==> src/rtl/single_in_to_x_out.sv <==
// Serial-to-parallel deserializer: gathers a qualified 1-bit stream into NUM_OUTS-bit
// words and hands each finished word out through a one-deep valid/ready register.
module single_in_to_x_out #(
  parameter int NUM_OUTS  = 8,
  parameter int LSB_FIRST = 1
) (
  input  logic                clk,
  input  logic                rst,
  input  logic                in,
  input  logic                in_valid,
  input  logic                sync,
  output logic [NUM_OUTS-1:0] out,
  output logic                out_valid,
  input  logic                out_ready,
  output logic                overrun,
  output logic                misalign
);

  localparam int IDX_W = $clog2(NUM_OUTS);
  localparam logic [IDX_W-1:0] LAST_IDX = IDX_W'(NUM_OUTS - 1);

  typedef enum logic {EMPTY, FULL} state_t;

  // Map the arrival index of a bit to its position in the assembled word.
  function automatic logic [IDX_W-1:0] bit_pos(input logic [IDX_W-1:0] idx);
    if (LSB_FIRST != 0) bit_pos = idx;
    else                bit_pos = LAST_IDX - idx;
  endfunction

  logic [IDX_W-1:0]    bit_idx_q, bit_idx_d;
  logic [IDX_W-1:0]    eff_idx, pos;
  logic [NUM_OUTS-1:0] shift_q, shift_d;
  logic [NUM_OUTS-1:0] out_q, out_d;
  state_t              state_q, state_d;
  logic                overrun_q, overrun_d;
  logic                misalign_q, misalign_d;
  logic                word_done;

  // Stage p0: bit capture and word-index tracking
  always_comb begin
    eff_idx    = sync ? '0 : bit_idx_q;
    pos        = bit_pos(eff_idx);
    shift_d    = shift_q;
    if (in_valid) shift_d[pos] = in;
    // A sync bit always restarts at index 0, so with NUM_OUTS >= 2 it can never finish a word.
    word_done  = in_valid && !sync && (bit_idx_q == LAST_IDX);
    bit_idx_d  = bit_idx_q;
    if (sync)
      bit_idx_d = in_valid ? IDX_W'(1) : '0;
    else if (in_valid)
      bit_idx_d = (bit_idx_q == LAST_IDX) ? '0 : bit_idx_q + IDX_W'(1);
    misalign_d = misalign_q | (sync && (bit_idx_q != '0));
  end

  // Stage p1: one-deep output register and its handshake state
  always_comb begin
    state_d   = state_q;
    out_d     = out_q;
    overrun_d = overrun_q;
    if (word_done) out_d = shift_d;
    case (state_q)
      EMPTY: if (word_done) state_d = FULL;
      FULL: begin
        if (word_done) begin
          state_d = FULL;
          if (!out_ready) overrun_d = 1'b1;
        end else if (out_ready) begin
          state_d = EMPTY;
        end
      end
      default: state_d = EMPTY;
    endcase
  end

  always_ff @(posedge clk) begin
    if (rst) begin
      bit_idx_q  <= '0;
      shift_q    <= '0;
      out_q      <= '0;
      state_q    <= EMPTY;
      overrun_q  <= 1'b0;
      misalign_q <= 1'b0;
    end else begin
      bit_idx_q  <= bit_idx_d;
      shift_q    <= shift_d;
      out_q      <= out_d;
      state_q    <= state_d;
      overrun_q  <= overrun_d;
      misalign_q <= misalign_d;
    end
  end

  assign out       = out_q;
  assign out_valid = (state_q == FULL);
  assign overrun   = overrun_q;
  assign misalign  = misalign_q;

endmodule
==> config.mk <==
export PLATFORM = ihp-sg13g2
export DESIGN_NAME = single_in_to_x_out
export DESIGN_NICKNAME = d
export VERILOG_FILES = /design/src/rtl/single_in_to_x_out.sv
export SDC_FILE = /design/constraint.sdc
export NUM_CORES = 1
export LEC_CHECK = 0
export ABC_AREA = 1
export BUFFER_PORTS_ARGS = -buffer_cell sg13g2_buf_2
export CORE_MARGIN = 17
export CORE_UTILIZATION = 37
export CTS_BUF_LIST = sg13g2_buf_8
export CTS_CLUSTER_DIAMETER = 40
export CTS_CLUSTER_SIZE = 4
export DETAILED_ROUTE_END_ITERATION = 10
export PLACE_DENSITY = 0.57
export SLEW_MARGIN = 30
export SYNTH_ARGS = -nofsm -noshare
export SYNTH_HDL_FRONTEND = slang
export SYNTH_SLANG_ARGS = --single-unit
==> constraint.sdc <==
create_clock -name clk -period 2.13 [get_ports clk]
set_clock_uncertainty 0.2 [all_clocks]
set_input_delay 0.1065 -clock clk [delete_from_list [all_inputs] [get_ports clk]]
set_output_delay 0.1065 -clock clk [all_outputs]
set_load 0.01 [all_outputs]
**Yosys cells after proc, flatten, opt, wreduce, memory -nomap -nowiden**

Cells that the tools add are included.

- Register bits after elaboration: 22
- Output and inout bits: 11
- Logic and storage cells: 34

- Add/sub/neg operators: 1
- Order comparisons: 2
- Equal/unequal tests: 1
- Mux-type cells: 13
- Bitwise gates (word level): 3
- Reductions and logical operators: 8

Operator list:

| cell | count |
|---|---|
| two-way mux 3 bit | 4 |
| bitwise mux 8 bit | 1 |
| two-way mux 8 bit | 1 |
| two-way mux 1 bit | 5 |
| logical AND 1 bit | 4 |
| less-than comparator 3 x 4 -> 1 bit (second input constant) | 1 |
| adder 3 x 1 -> 3 bit (second input constant) | 1 |
| demux 1 bit (select 3 bit) | 1 |
| == test 3 bit (second input constant) | 1 |
| greater-or-equal comparator 3 x 1 -> 1 bit (second input constant) | 1 |
| AND reduction 3 bit | 1 |
| nonzero test 3 bit | 1 |
| inverter 1 bit | 2 |
| case mux 1 bit (2 select lines) | 1 |
| nonzero test 2 bit | 1 |
| zero test 1 bit | 1 |
| bitwise OR 1 bit | 1 |

**Logic depth before layout (Yosys ltp)**

Gate-level depths: netlist of the first run.

- Word-level depth: 7
- Gate-level depth with buffers: 7
- Depth with buffers taken out: 7

**Worst setup path after synthesis of the first run**

OpenSTA, ideal clock, no wires.

- Kind: flip-flop to flip-flop
- From: reg bit_idx_q[0]
- To: reg out_q[2], in the netlist out[2]
- Setup time: 123 ps
- Data arrival time: 738 ps
- Required time: 1,807 ps
- Slack: 1,069 ps
- Stages on the path, launching flop included: 8
- Period minus slack after synthesis: 1,061 ps
- Path through: dfrbpq_1 > nand2_2 > nor2_2 > nand3_1 > buf_4 > nand2_1 > nand2_1 > a21oi_1

- Word-level cells in the longest chain between the ends: 7
- Elaborated cells on any way between the ends: 10

Ends and longest elaborated chain:

| item | line | text |
|---|---|---|
| start: declaration | 30 | `logic [IDX_W-1:0] bit_idx_q, bit_idx_d;` |
| start signal: assignment | 84 | `bit_idx_q <= bit_idx_d;` |
| two-way mux 3 bit | 41 | `eff_idx = sync ? '0 : bit_idx_q;` |
| less-than comparator 3 x 4 -> 1 bit (implied by the code) / greater-or-equal comparator 3 x 1 -> 1 bit (equally long branches) | 44 | `if (in_valid) shift_d[pos] = in;` |
| logical AND 1 bit (implied by the code) | 44 |  |
| two-way mux 1 bit (implied by the code) | 44 |  |
| demux 1 bit (select 3 bit) | 44 |  |
| bitwise mux 8 bit | 44 |  |
| two-way mux 8 bit | 44 |  |
| end signal: assignment | 86 | `out_q <= out_d;` |
| end: declaration | 33 | `logic [NUM_OUTS-1:0] out_q, out_d;` |

Parallel ways exist; a longest one is shown, timed or not.
A chain may end at the register's enable or synchronous reset.

**Final worst setup path of the first run**

- From: in in_valid
- To: reg out_q[7], in the netlist out[7]

- Word-level cells in the longest chain between the ends: 2
- Elaborated cells on any way between the ends: 3

Ends and longest elaborated chain:

| item | line | text |
|---|---|---|
| start: declaration | 10 | `input logic in_valid,` |
| logical AND 1 bit (2 in series) | 46 | `word_done = in_valid && !sync && (bit_idx_q == LAST_IDX);` |

Parallel ways exist; a longest one is shown, timed or not.

==> results of run 1 <==
==> sequential cells by signal (all words and copies together), names as in the netlist <==
| name | flops |
|---|---|
| misalign | 1 |
| bit_idx_q | 3 |
| shift_q | 7 |
| overrun | 1 |
| out | 8 |
| out_valid | 1 |
==> worst reg2reg max path, stage delays in order, from the launching register on <==
cell and delay (ps):
dfrbpq_1 240, nand2_2 70, nor2_2 90, nand3_1 250, buf_1 180, inv_2 100, nand2_1 60, a21oi_1 70
==> cell usage in the layout, fill, tap and decap left out, types with 2 or more instances in the layout <==
cell / instances
buf_8: 5
inv_1: 18
buf_1: 2
nand2_2: 2
buf_2: 16
nand2_1: 38
inv_2: 4
o21ai_1: 3
dfrbpq_1: 21
nor2_1: 12
a21oi_1: 12
nand3_1: 8
nor2_2: 3
tiehi: 21
nand2b_1: 4
nor3_1: 2
dlygate4sd3_1: 5
==> power by group through the flow <==
| stage | logic [mW] | clock network, mW | registers [mW] |
|---|---|---|---|
| after floorplan | 0.0180 | 0 | 0.547 |
| after global placement | 0.0280 | 0 | 0.547 |
| after detailed placement | 0.0280 | 0 | 0.547 |
| after CTS | 0.0330 | 0.286 | 0.543 |
| after global routing | 0.0386 | 0.306 | 0.543 |
| final | 0.0337 | 0.281 | 0.543 |
==> worst max-delay path by stage <==
stage | depth (start not counted) | to | startpoint
final | 9 | out[7] | in_valid
after global routing | 9 | out[7] | in_valid
after CTS | 9 | out[7] | in_valid
after detailed placement | 7 | out[7] | bit_idx_q[0]
after global placement | 7 | out[7] | bit_idx_q[0]
after floorplan | 7 | out[2] | bit_idx_q[0]
==> logic make-up after synthesis <==
logic type | count (synthesis)
simple gates | 70
flops | 21
other cells | 1
buf+inv | 21
compound gates | 16
==> layer usage <==
metal	track usage	up-vias	wire, um
Metal5	0	-	0
Metal4	0	0	80
Metal3	0.0715	13	1410
Metal2	0.120	388	1690
Metal1	-	492	-
==> area by class of cell <==
| class | count | area, um2 | area share |
|---|---|---|---|
| multi-input cells | 86 | 706 | 0.297 |
| inverters | 19 | 111 | 0.0466 |
| repair buffers | 23 | 241 | 0.102 |
| clock inverters | 3 | 16.3 | 0.00688 |
| flip-flops and latches | 21 | 1030 | 0.433 |
| clock buffers | 5 | 118 | 0.0497 |
| tie cells | 21 | 152 | 0.0642 |
==> through the flow <==
step,utilization,instance area (um2),setup WS (ps),hold slack [ps]
6_report,0.494,2370,601,2.83
3_3_place_gp,0.449,2160,774,81.0
2_1_floorplan,-,2020,1070,-40.8
4_1_cts,0.494,2370,592,1.11
5_1_grt,0.494,2370,469,14.9
3_5_place_dp,0.449,2160,738,77.4
==> metrics.md, run 1 <==
| Metric | Value |
|---|---|
| Core box area | 4800 um2 |
| CTS Buf Count | 5 |
| Final Critical Period | 1530 ps |
| Global-route wire length before repair | around 5.3 mm |
| Switch share | 0.148 |
| Worst setup EP type | flip-flop |
| Slowest cell on crit path | dlygate4sd3_1 |
| Crit-path cells | dlygate4sd3_1 -> buf_2 -> inv_2 -> nor2_2 -> nand3_1 -> buf_1 -> inv_2 -> nand2_1 -> a21oi_1 |
| Final period util | 0.718 |
| Synth unique cells | 17 |
| Antenna Nets Post-Route | 0 |
| Final setup viols | 0 |
| Register area share after synthesis | 0.549 |
| Routability congestion estimate | 0.455 |
| Vias | 893 |
| Worst relative slew slack | 0.894 |
| Worst-Skew Late Latency | 140 ps |
| Synthesized flop and latch total | 21 |
| Routed WL per cell | approximately 18 um |
| Slew Viols, Final | 0 |
| Lkg Pwr | 161 nW |
| Std cell rows | 18 |
| Max-fanout violation count | 0 |
| Logic pwr share | 0.039 |
| Largest net degree at the start of global routing | 9 |
| R2R Path End | out[7] |
| Initial DRC count | 46 |
| Port-buffer cells | 16 |
| Top_reg_cell synth | dfrbpq_1 |
| Crit path max fanout | 8 |
| RSZ-0062 raised after global routing | false |
| Measured slew at the worst slew-check pin | 266 ps |
| Max cap viols | 0 |
| Post-synthesis mux area share | 0 |
| Clk root buf | buf_8 |
| Worst Hold Path EP | out_valid |
| Fmax | approximately 650 MHz |
| CP delay by family, top | buffers and inverters |
| Simple-gate share of the synthesized area | 0.296 |
| GRT Resource Usage Total | 0.0464 |
| Ant diodes | 0 |
| # IOs | 17 |
| Vias in the first global route | a little over 900 |
| Synth top area cells | dfrbpq_1 (55%), nand2_1 (15%), a21oi_1 (5.8%) |
| Routed WL | 3.18 mm |
| Status | complete, no violations |
| Clock sink count | 21 |
| Cell depth of the worst flop-to-flop path | 7 |
| Int Power | 730 uW |
| Critical R2R Launch | bit_idx_q[0] |
| CTS Buffer Depth | 2 |
| Req. time, crit path | 1940 ps |
| Layout Cells excl Fill | 178 |
| Remaining Overflow, GRT | 0 |
| Top cell type's share of synthesized area | 0.549 |
| Starting density of the core | 0.390 |
| Die H | 105 um |
| Crit path arrival time | 1340 ps |
| Synth Instances | roughly 130 |
| Largest stage delay, worst path | ~340 ps |
| Most Frequent Cell on Critical Path | inv_2 |
| Hold_sp | out_ready |
| HP Class | primary input to flip-flop |
| Maximum VDD drop | roughly 3.8 mV |
| WP buf/inv | 5 |
| Cts repair resizes | 0 |
| Vias/cell | between 5 and 6 |
| Switching power | 127 uW |
| Synthesized cell area | 1870 um2 |
| Crit start category | primary input |
| Initial antenna violation count | 0 |
| Main combinational cell family by area after synthesis | simple AND/OR/NAND/NOR gates |
| Residual DRC | 0 |
| XOR/XNOR Fraction of Synth Area | 0 |
| Crit path kind | primary input to flip-flop |
| Synth Area per Inst | 14.5 um2 |
| TritonRoute pass-1 iters | 4 |
| # Post-CTS Setup Buffers | 0 |
| Total power | roughly 860 uW |
| DIE WIDTH | 105 um |
| Full die area | 11100 um2 |
| Synth area leader | dfrbpq_1 |
| Htree depth | 2 |
| Power per cell area | 361 nW/um2 |
| Setup TNS | 0 ps |
| Clock transition at path regs | 30 ps |
| Nets | roughly 180 |
| Final hold violation count | 0 |
| Share of layout cells above drive strength 1 | 0.174 |
| Filler instances | 300 |
| Post-synthesis compound-gate area fraction | 0.0803 |
| Synth warn | 1 |
| CTS tree | built |
| Clk network pwr share | 0.328 |
| List of most frequent post-synthesis cells | nand2_1 (38), dfrbpq_1 (21), inv_1 (15) |
| HPWL after detailed placement | 2.35 mm |
| Hold Path Depth | 3 |
| Quantity of hold-fixing buffers added after cts | 5 |
| TAP cells | 0 |
| R2R setup slack | 730 ps |
| P&R area growth vs syn | 26.6% |
| Most numerous cell in the Yosys netlist | nand2_1 |
| Seq pwr share | 0.633 |
| Dpl cells | 165 |
Note: power is estimated with default switching activity, not from simulation.
==> inputs of run 2 (changes only) <==
PLACE_DENSITY = 0.59   (was 0.57)
clock period = 1.3 ns   (was 2.13 ns; I/O delays follow)
==> run 2 against run 1 <==
Worst setup slack worse by 540 ps. Die area unchanged. Sequential share of layout area fell by 1.3 points. Via count down 0.45%. Core utilization increased by 1.6 points. Total power is 64% higher. Critical endpoint is now bit_idx_q[1].
==> metrics.md, run 2 (synthesis results as in run 1) <==
| Metric | Value |
|---|---|
| Final core utilization | 0.510 |
| Full die area | 11100 um2 |
| Htree depth | 2 |
| Layout Cells excl Fill | 184 |
| Antenna Nets Post-Route | 0 |
| Residual DRC | 0 |
| Clock transition at path regs | 30 ps |
| Crit-path cells | dlygate4sd3_1 -> buf_4 -> nor4_1 -> dlygate4sd3_1 |
| Max cap viols | 0 |
| Std cell rows | 18 |
| HPWL after detailed placement | 2.45 mm |
| TAP cells | 0 |
| Starting density of the core | 0.390 |
| Setup TNS | 0 ps |
| Status | complete, no violations |
| Initial antenna violation count | 0 |
| Most Frequent Cell on Critical Path | dlygate4sd3_1 |
| RSZ-0062 raised after global routing | false |
| Crit path max fanout | 8 |
| Routed WL per cell | 17.6 um |
| Vias | 889 |
| Max-fanout violation count | 0 |
| CTS tree | built |
| Hold Path Depth | 4 |
| Slowest cell on crit path | dlygate4sd3_1 |
| Port-buffer cells | 16 |
| Cell depth of the worst flop-to-flop path | 5 |
| Routability congestion estimate | 0.454 |
| Core box area | just under 5000 um2 |
| Slew Viols, Final | 0 |
| Worst Slack Setup Final | approximately 58 ps |
| GRT Resource Usage Total | 0.0462 |
| Final setup viols | 0 |
| Wl on Metal2 | 1.76 mm |
| DIE WIDTH | approximately 110 um |
| Req. time, crit path | 1120 ps |
| WL Metal4 | 142 um |
| Total power | 1.41 mW |
| Global-route wire length before repair | 5.31 mm |
| Worst setup EP type | flip-flop |
| Final period util | 0.955 |
| Crit path kind | primary input to flip-flop |
| # IOs | 17 |
| Critical R2R Launch | bit_idx_q[0] |
| Crit path arrival time | 1070 ps |
| Maximum VDD drop | 4.63 mV |
| R2R setup slack | 90 ps |
| TritonRoute pass-1 iters | 4 |
| CTS Buf Count | 5 |
| Largest net degree at the start of global routing | 9 |
| Hold_sp | sync |
| Vias/cell | between 4 and 5 |
| P&R area growth vs syn | 30.7% |
| Initial DRC count | 22 |
| Power per cell area | ~580 nW/um2 |
| Measured slew at the worst slew-check pin | 256 ps |
| Detail Route Metal3 WL | approximately 1.3 mm |
| Pre-CTS WS | 98.6 ps |
| Share of layout cells above drive strength 1 | 0.179 |
| CTS Buffer Depth | 2 |
| Die H | 105 um |
| Largest stage delay, worst path | 400 ps |
| Routed WL | 3.24 mm |
| Max reg flops | 8 |
| Nets | 189 |
| Commonest non-fill, non-tap cell in the layout | nand2_1 |
| Fmax | 805 MHz |
| HP Class | primary input to flip-flop |
| Worst Hold Path EP | bit_idx_q[0] |
| Worst-Skew Late Latency | 140 ps |
| Crit start category | primary input |
| Dpl cells | between 150 and 200 |
| Clock sink count | 21 |
| R2R Path End | misalign |
| Final hold violation count | 0 |
| Vias in the first global route | 913 |
| Commonest cells after routing, fill and taps aside | nand2_1 (38), dfrbpq_1 (21), tiehi (21) |
| Clk root buf | buf_8 |
| Final Critical Period | 1240 ps |
| Lkg Pwr | 155 nW |
| Remaining Overflow, GRT | 0 |
| Ant diodes | 0 |
| Worst relative slew slack | 0.898 |
[run 2: cell types whose count changed in the layout (fill, tap and decap cells not counted), sizes merged]
cell,delta
dlygate4sd3,+2
buf,+4
[run 2: per-layer routing]
| layer | track usage | vias to the layer above | share of wire |
|---|---|---|---|
| Metal1 | - | 503 | - |
| Metal2 | 0.120 | 365 | 0.54 |
| Metal3 | 0.0698 | 21 | 0.41 |
| Metal4 | 0.00134 | 0 | 0.044 |
| Metal5 | 0 | - | 0 |
[run 2: per-stage QoR]
stage | instance area (um2) | hold WS (ps)
4_1_cts | 2430 | 7.51
5_1_grt | 2450 | 34.2
2_1_floorplan | 2020 | -82.3
6_report | 2450 | 15.1
3_5_place_dp | 2180 | 37.8
3_3_place_gp | 2180 | 32.7
[run 2: area by class of cell]
type                            instances  area, um2
Fill cell                             306       2350
Sequential cell                        21       1030
Multi-Input combinational cell         86        706
Timing Repair Buffer                   29        318
Tie cell                               21        152
Clock buffer                            5        118
Inverter                               19        111
Clock inverter                          3       16.3
[run 2: report_power, final]
part           switching [mW]  total, mW  internal, mW
logic                  0.0364     0.0624        0.0260
registers             0.00283      0.888         0.886
clock network           0.169      0.459         0.290
[run 2: timing repair]
item	4_1_cts	5_1_grt
setup buffers	0	2
hold buffers	7	0
endpoints found under the hold margin	10	0
resized for setup	0	2
setup endpoints to repair	0	4
[run 2: worst max path at each step]
stage                              end         start  slack (ps)
after global routing            out[7]  bit_idx_q[1]           8
final                     bit_idx_q[1]           rst          60
after CTS                 bit_idx_q[1]           rst          30
after detailed placement        out[7]  bit_idx_q[1]         100
after global placement          out[7]  bit_idx_q[1]         150
after floorplan                 out[2]  bit_idx_q[0]         240
[run 2: worst max-delay path: cells and delay by family]
| family | cells | cell delay [ps] |
|---|---|---|
| buffers and inverters | 3 | 860 |
| AND/OR/NAND/NOR | 1 | 140 |
==> inputs of run 3 (changes only) <==
SETUP_SLACK_MARGIN = 0.5   (was default)
==> run 3 against run 2 <==
The run now ends with negative hold slack unresolved. Routed wire length increased by 9.1%. Die area unchanged. Critical path depth increased by 4. Critical path type is now flip-flop to flip-flop. Global-route usage increased by 0.28 points. Total power increased by 0.61%. Register-to-register slack improved by 120 ps. Non-clock buffer count increased by 2. Largest cell class unchanged. Via count increased by 6.5%. Combinational power decreased by 5.1%.
==> metrics.md, run 3 (synthesis results as in run 1) <==
| Metric | Value |
|---|---|
| DP Area | 2180 um2 |
| Fin area | about 2500 um2 |
| WHS | -99.1 ps |
| Setup TNS | 0 ps |
| Req. time, crit path | 1130 ps |
| Clock transition at path regs | 30 ps |
| Initial DRC count | 77 |
| Seq pwr share | 0.627 |
| TAP cells | 0 |
| Dpl cells | 166 |
| Measured slew at the worst slew-check pin | 188 ps |
| Commonest non-fill, non-tap cell in the layout | nand2_1 |
| Crit start category | flip-flop |
| CTS Buffer Depth | 2 |
| Remaining Overflow, GRT | 0 |
| CTS Buf Count | 5 |
| Layout Cells excl Fill | 186 |
| Vias | 947 |
| WL Metal4 | about 210 um |
| Die H | 105 um |
| TritonRoute pass-1 iters | 4 |
| CTS tree | built |
| Slew Viols, Final | 0 |
| Routed WL per cell | 19.0 um |
| Max-fanout violation count | 0 |
| Worst-Skew Late Latency | 140 ps |
| Routability congestion estimate | 0.455 |
| Initial antenna violation count | 0 |
| Fmax | 918 MHz |
| RSZ-0062 raised after global routing | true |
| Int Power | 1.20 mW |
| Status | complete, but fails checks |
| Final core utilization | 0.519 |
| Switching power | about 220 uW |
| Vias/cell | 5.09 |
| DIE WIDTH | 105 um |
| Clk network pwr share | 0.331 |
| HPWL after detailed placement | 2.38 mm |
| Residual DRC | 0 |
| Crit path max fanout | 3 |
| Filler instances | 281 |
| Failing checks | negative hold slack |
| Power per cell area | between 500 and 600 nW/um2 |
| Global-route wire length before repair | approximately 5.6 mm |
| Lkg Pwr | 156 nW |
| Slowest cell on crit path | dfrbpq_2 |
| Nets | about 190 |
| Top Usage Layer GRT | Metal2 |
| HP Class | primary input to flip-flop |
| Detail Route Metal3 WL | roughly 1.4 mm |
| Wl on Metal2 | just under 2 mm |
| Maximum VDD drop | between 7 and 8 mV |
| Crit-path cells | nand2_2 -> nor2_2 -> buf_1 -> buf_1 -> buf_1 -> buf_2 -> o21ai_1 -> nor2_1 |
| Crit path kind | flip-flop to flip-flop |
| Final period util | 0.838 |
| Most Frequent Cell on Critical Path | buf_1 |
| Largest stage delay, worst path | 200 ps |
| Final hold violation count | 8 |
| Core box area | roughly 4800 um2 |
| Vias in the first global route | 906 |
| Share of layout cells above drive strength 1 | 0.317 |
| Final setup viols | 0 |
| Std cell rows | 18 |
| Full die area | 11100 um2 |
| GR Util Metal2 | 0.137 |
| Grt Metal3 use | 0.0678 |
| # IOs | 17 |
| Max reg flops | 8 |
| Crit path arrival time | 910 ps |
| Clk root buf | buf_8 |
| Worst setup EP type | flip-flop |
| Switch share | 0.157 |
| Clock sink count | 21 |
| Ant diodes | 0 |
| Htree depth | 2 |
| Total power | 1.42 mW |
| Port-buffer cells | 16 |
| GR Layer Usage Metal4 | 0 |
| P&R area growth vs syn | 32.9% |
| GRT Resource Usage Total | 0.0490 |
| Pre-CTS WS | 51.4 ps |
| Max cap viols | 0 |
| Largest net degree at the start of global routing | 9 |
| Final Critical Period | between 1000 and 1500 ps |
| Starting density of the core | 0.390 |
| Antenna Nets Post-Route | 0 |
| Commonest cells after routing, fill and taps aside | nand2_1 (24), buf_2 (22), tiehi (21) |
| Logic pwr share | 0.042 |
| Worst relative slew slack | 0.925 |
| Routed WL | 3.53 mm |
| Worst Slack Setup Final | 210 ps |
## run 3: cell types whose count changed in the layout (fill, tap and decap cells not counted), sizes merged
cell and delta:
buf +9, dlygate4sd3 -7
## run 3: repair_timing
action | CTS | global route
setup buffers | 8 | 4
setup endpoints to repair | 20 | 21
hold endpoints to repair | 9 | 8
pin swaps | 6 | 7
gates resized for setup | 18 | 7
## run 3: final timing paths
kind	slack (ps)	startpoint	depth (start not counted)	endpoint
min reg2reg	90	misalign	2	misalign
max	210	bit_idx_q[0]	8	bit_idx_q[2]
min	-100	sync	2	bit_idx_q[1]
max reg2reg	210	bit_idx_q[0]	8	bit_idx_q[2]
## run 3: power groups by stage
stage               Clock, mW  Sequential (mW)  Combinational, mW
detailed placement          0            0.898             0.0470
finish                  0.470            0.889             0.0592
CTS                     0.477            0.889             0.0563
floorplan                   0            0.898             0.0298
global placement            0            0.898             0.0463
global route            0.504            0.890             0.0676
## run 3: critical path: cells and delay by family (launching register included)
kind,cells,cell delay (ps)
AOI/OAI and AO/OA,1,70
and+or+nand+nor,3,190
DFF,1,200
buffers and inverters,4,310
## run 3: final cells by class
type / count / area [um2] / area share
Clock buffer: 5 / 118 / 0.0473
Timing Repair Buffer: 31 / 272 / 0.109
Sequential cell: 21 / 1030 / 0.415
Multi-Input combinational cell: 86 / 777 / 0.312
Inverter: 19 / 122 / 0.0488
Tie cell: 21 / 152 / 0.0612
Clock inverter: 3 / 16.3 / 0.00655
## run 3: routing by layer
layer,share of wire,vias up
Metal1,-,508
Metal2,0.55,402
Metal3,0.39,37
Metal4,0.059,0
Metal5,0,-
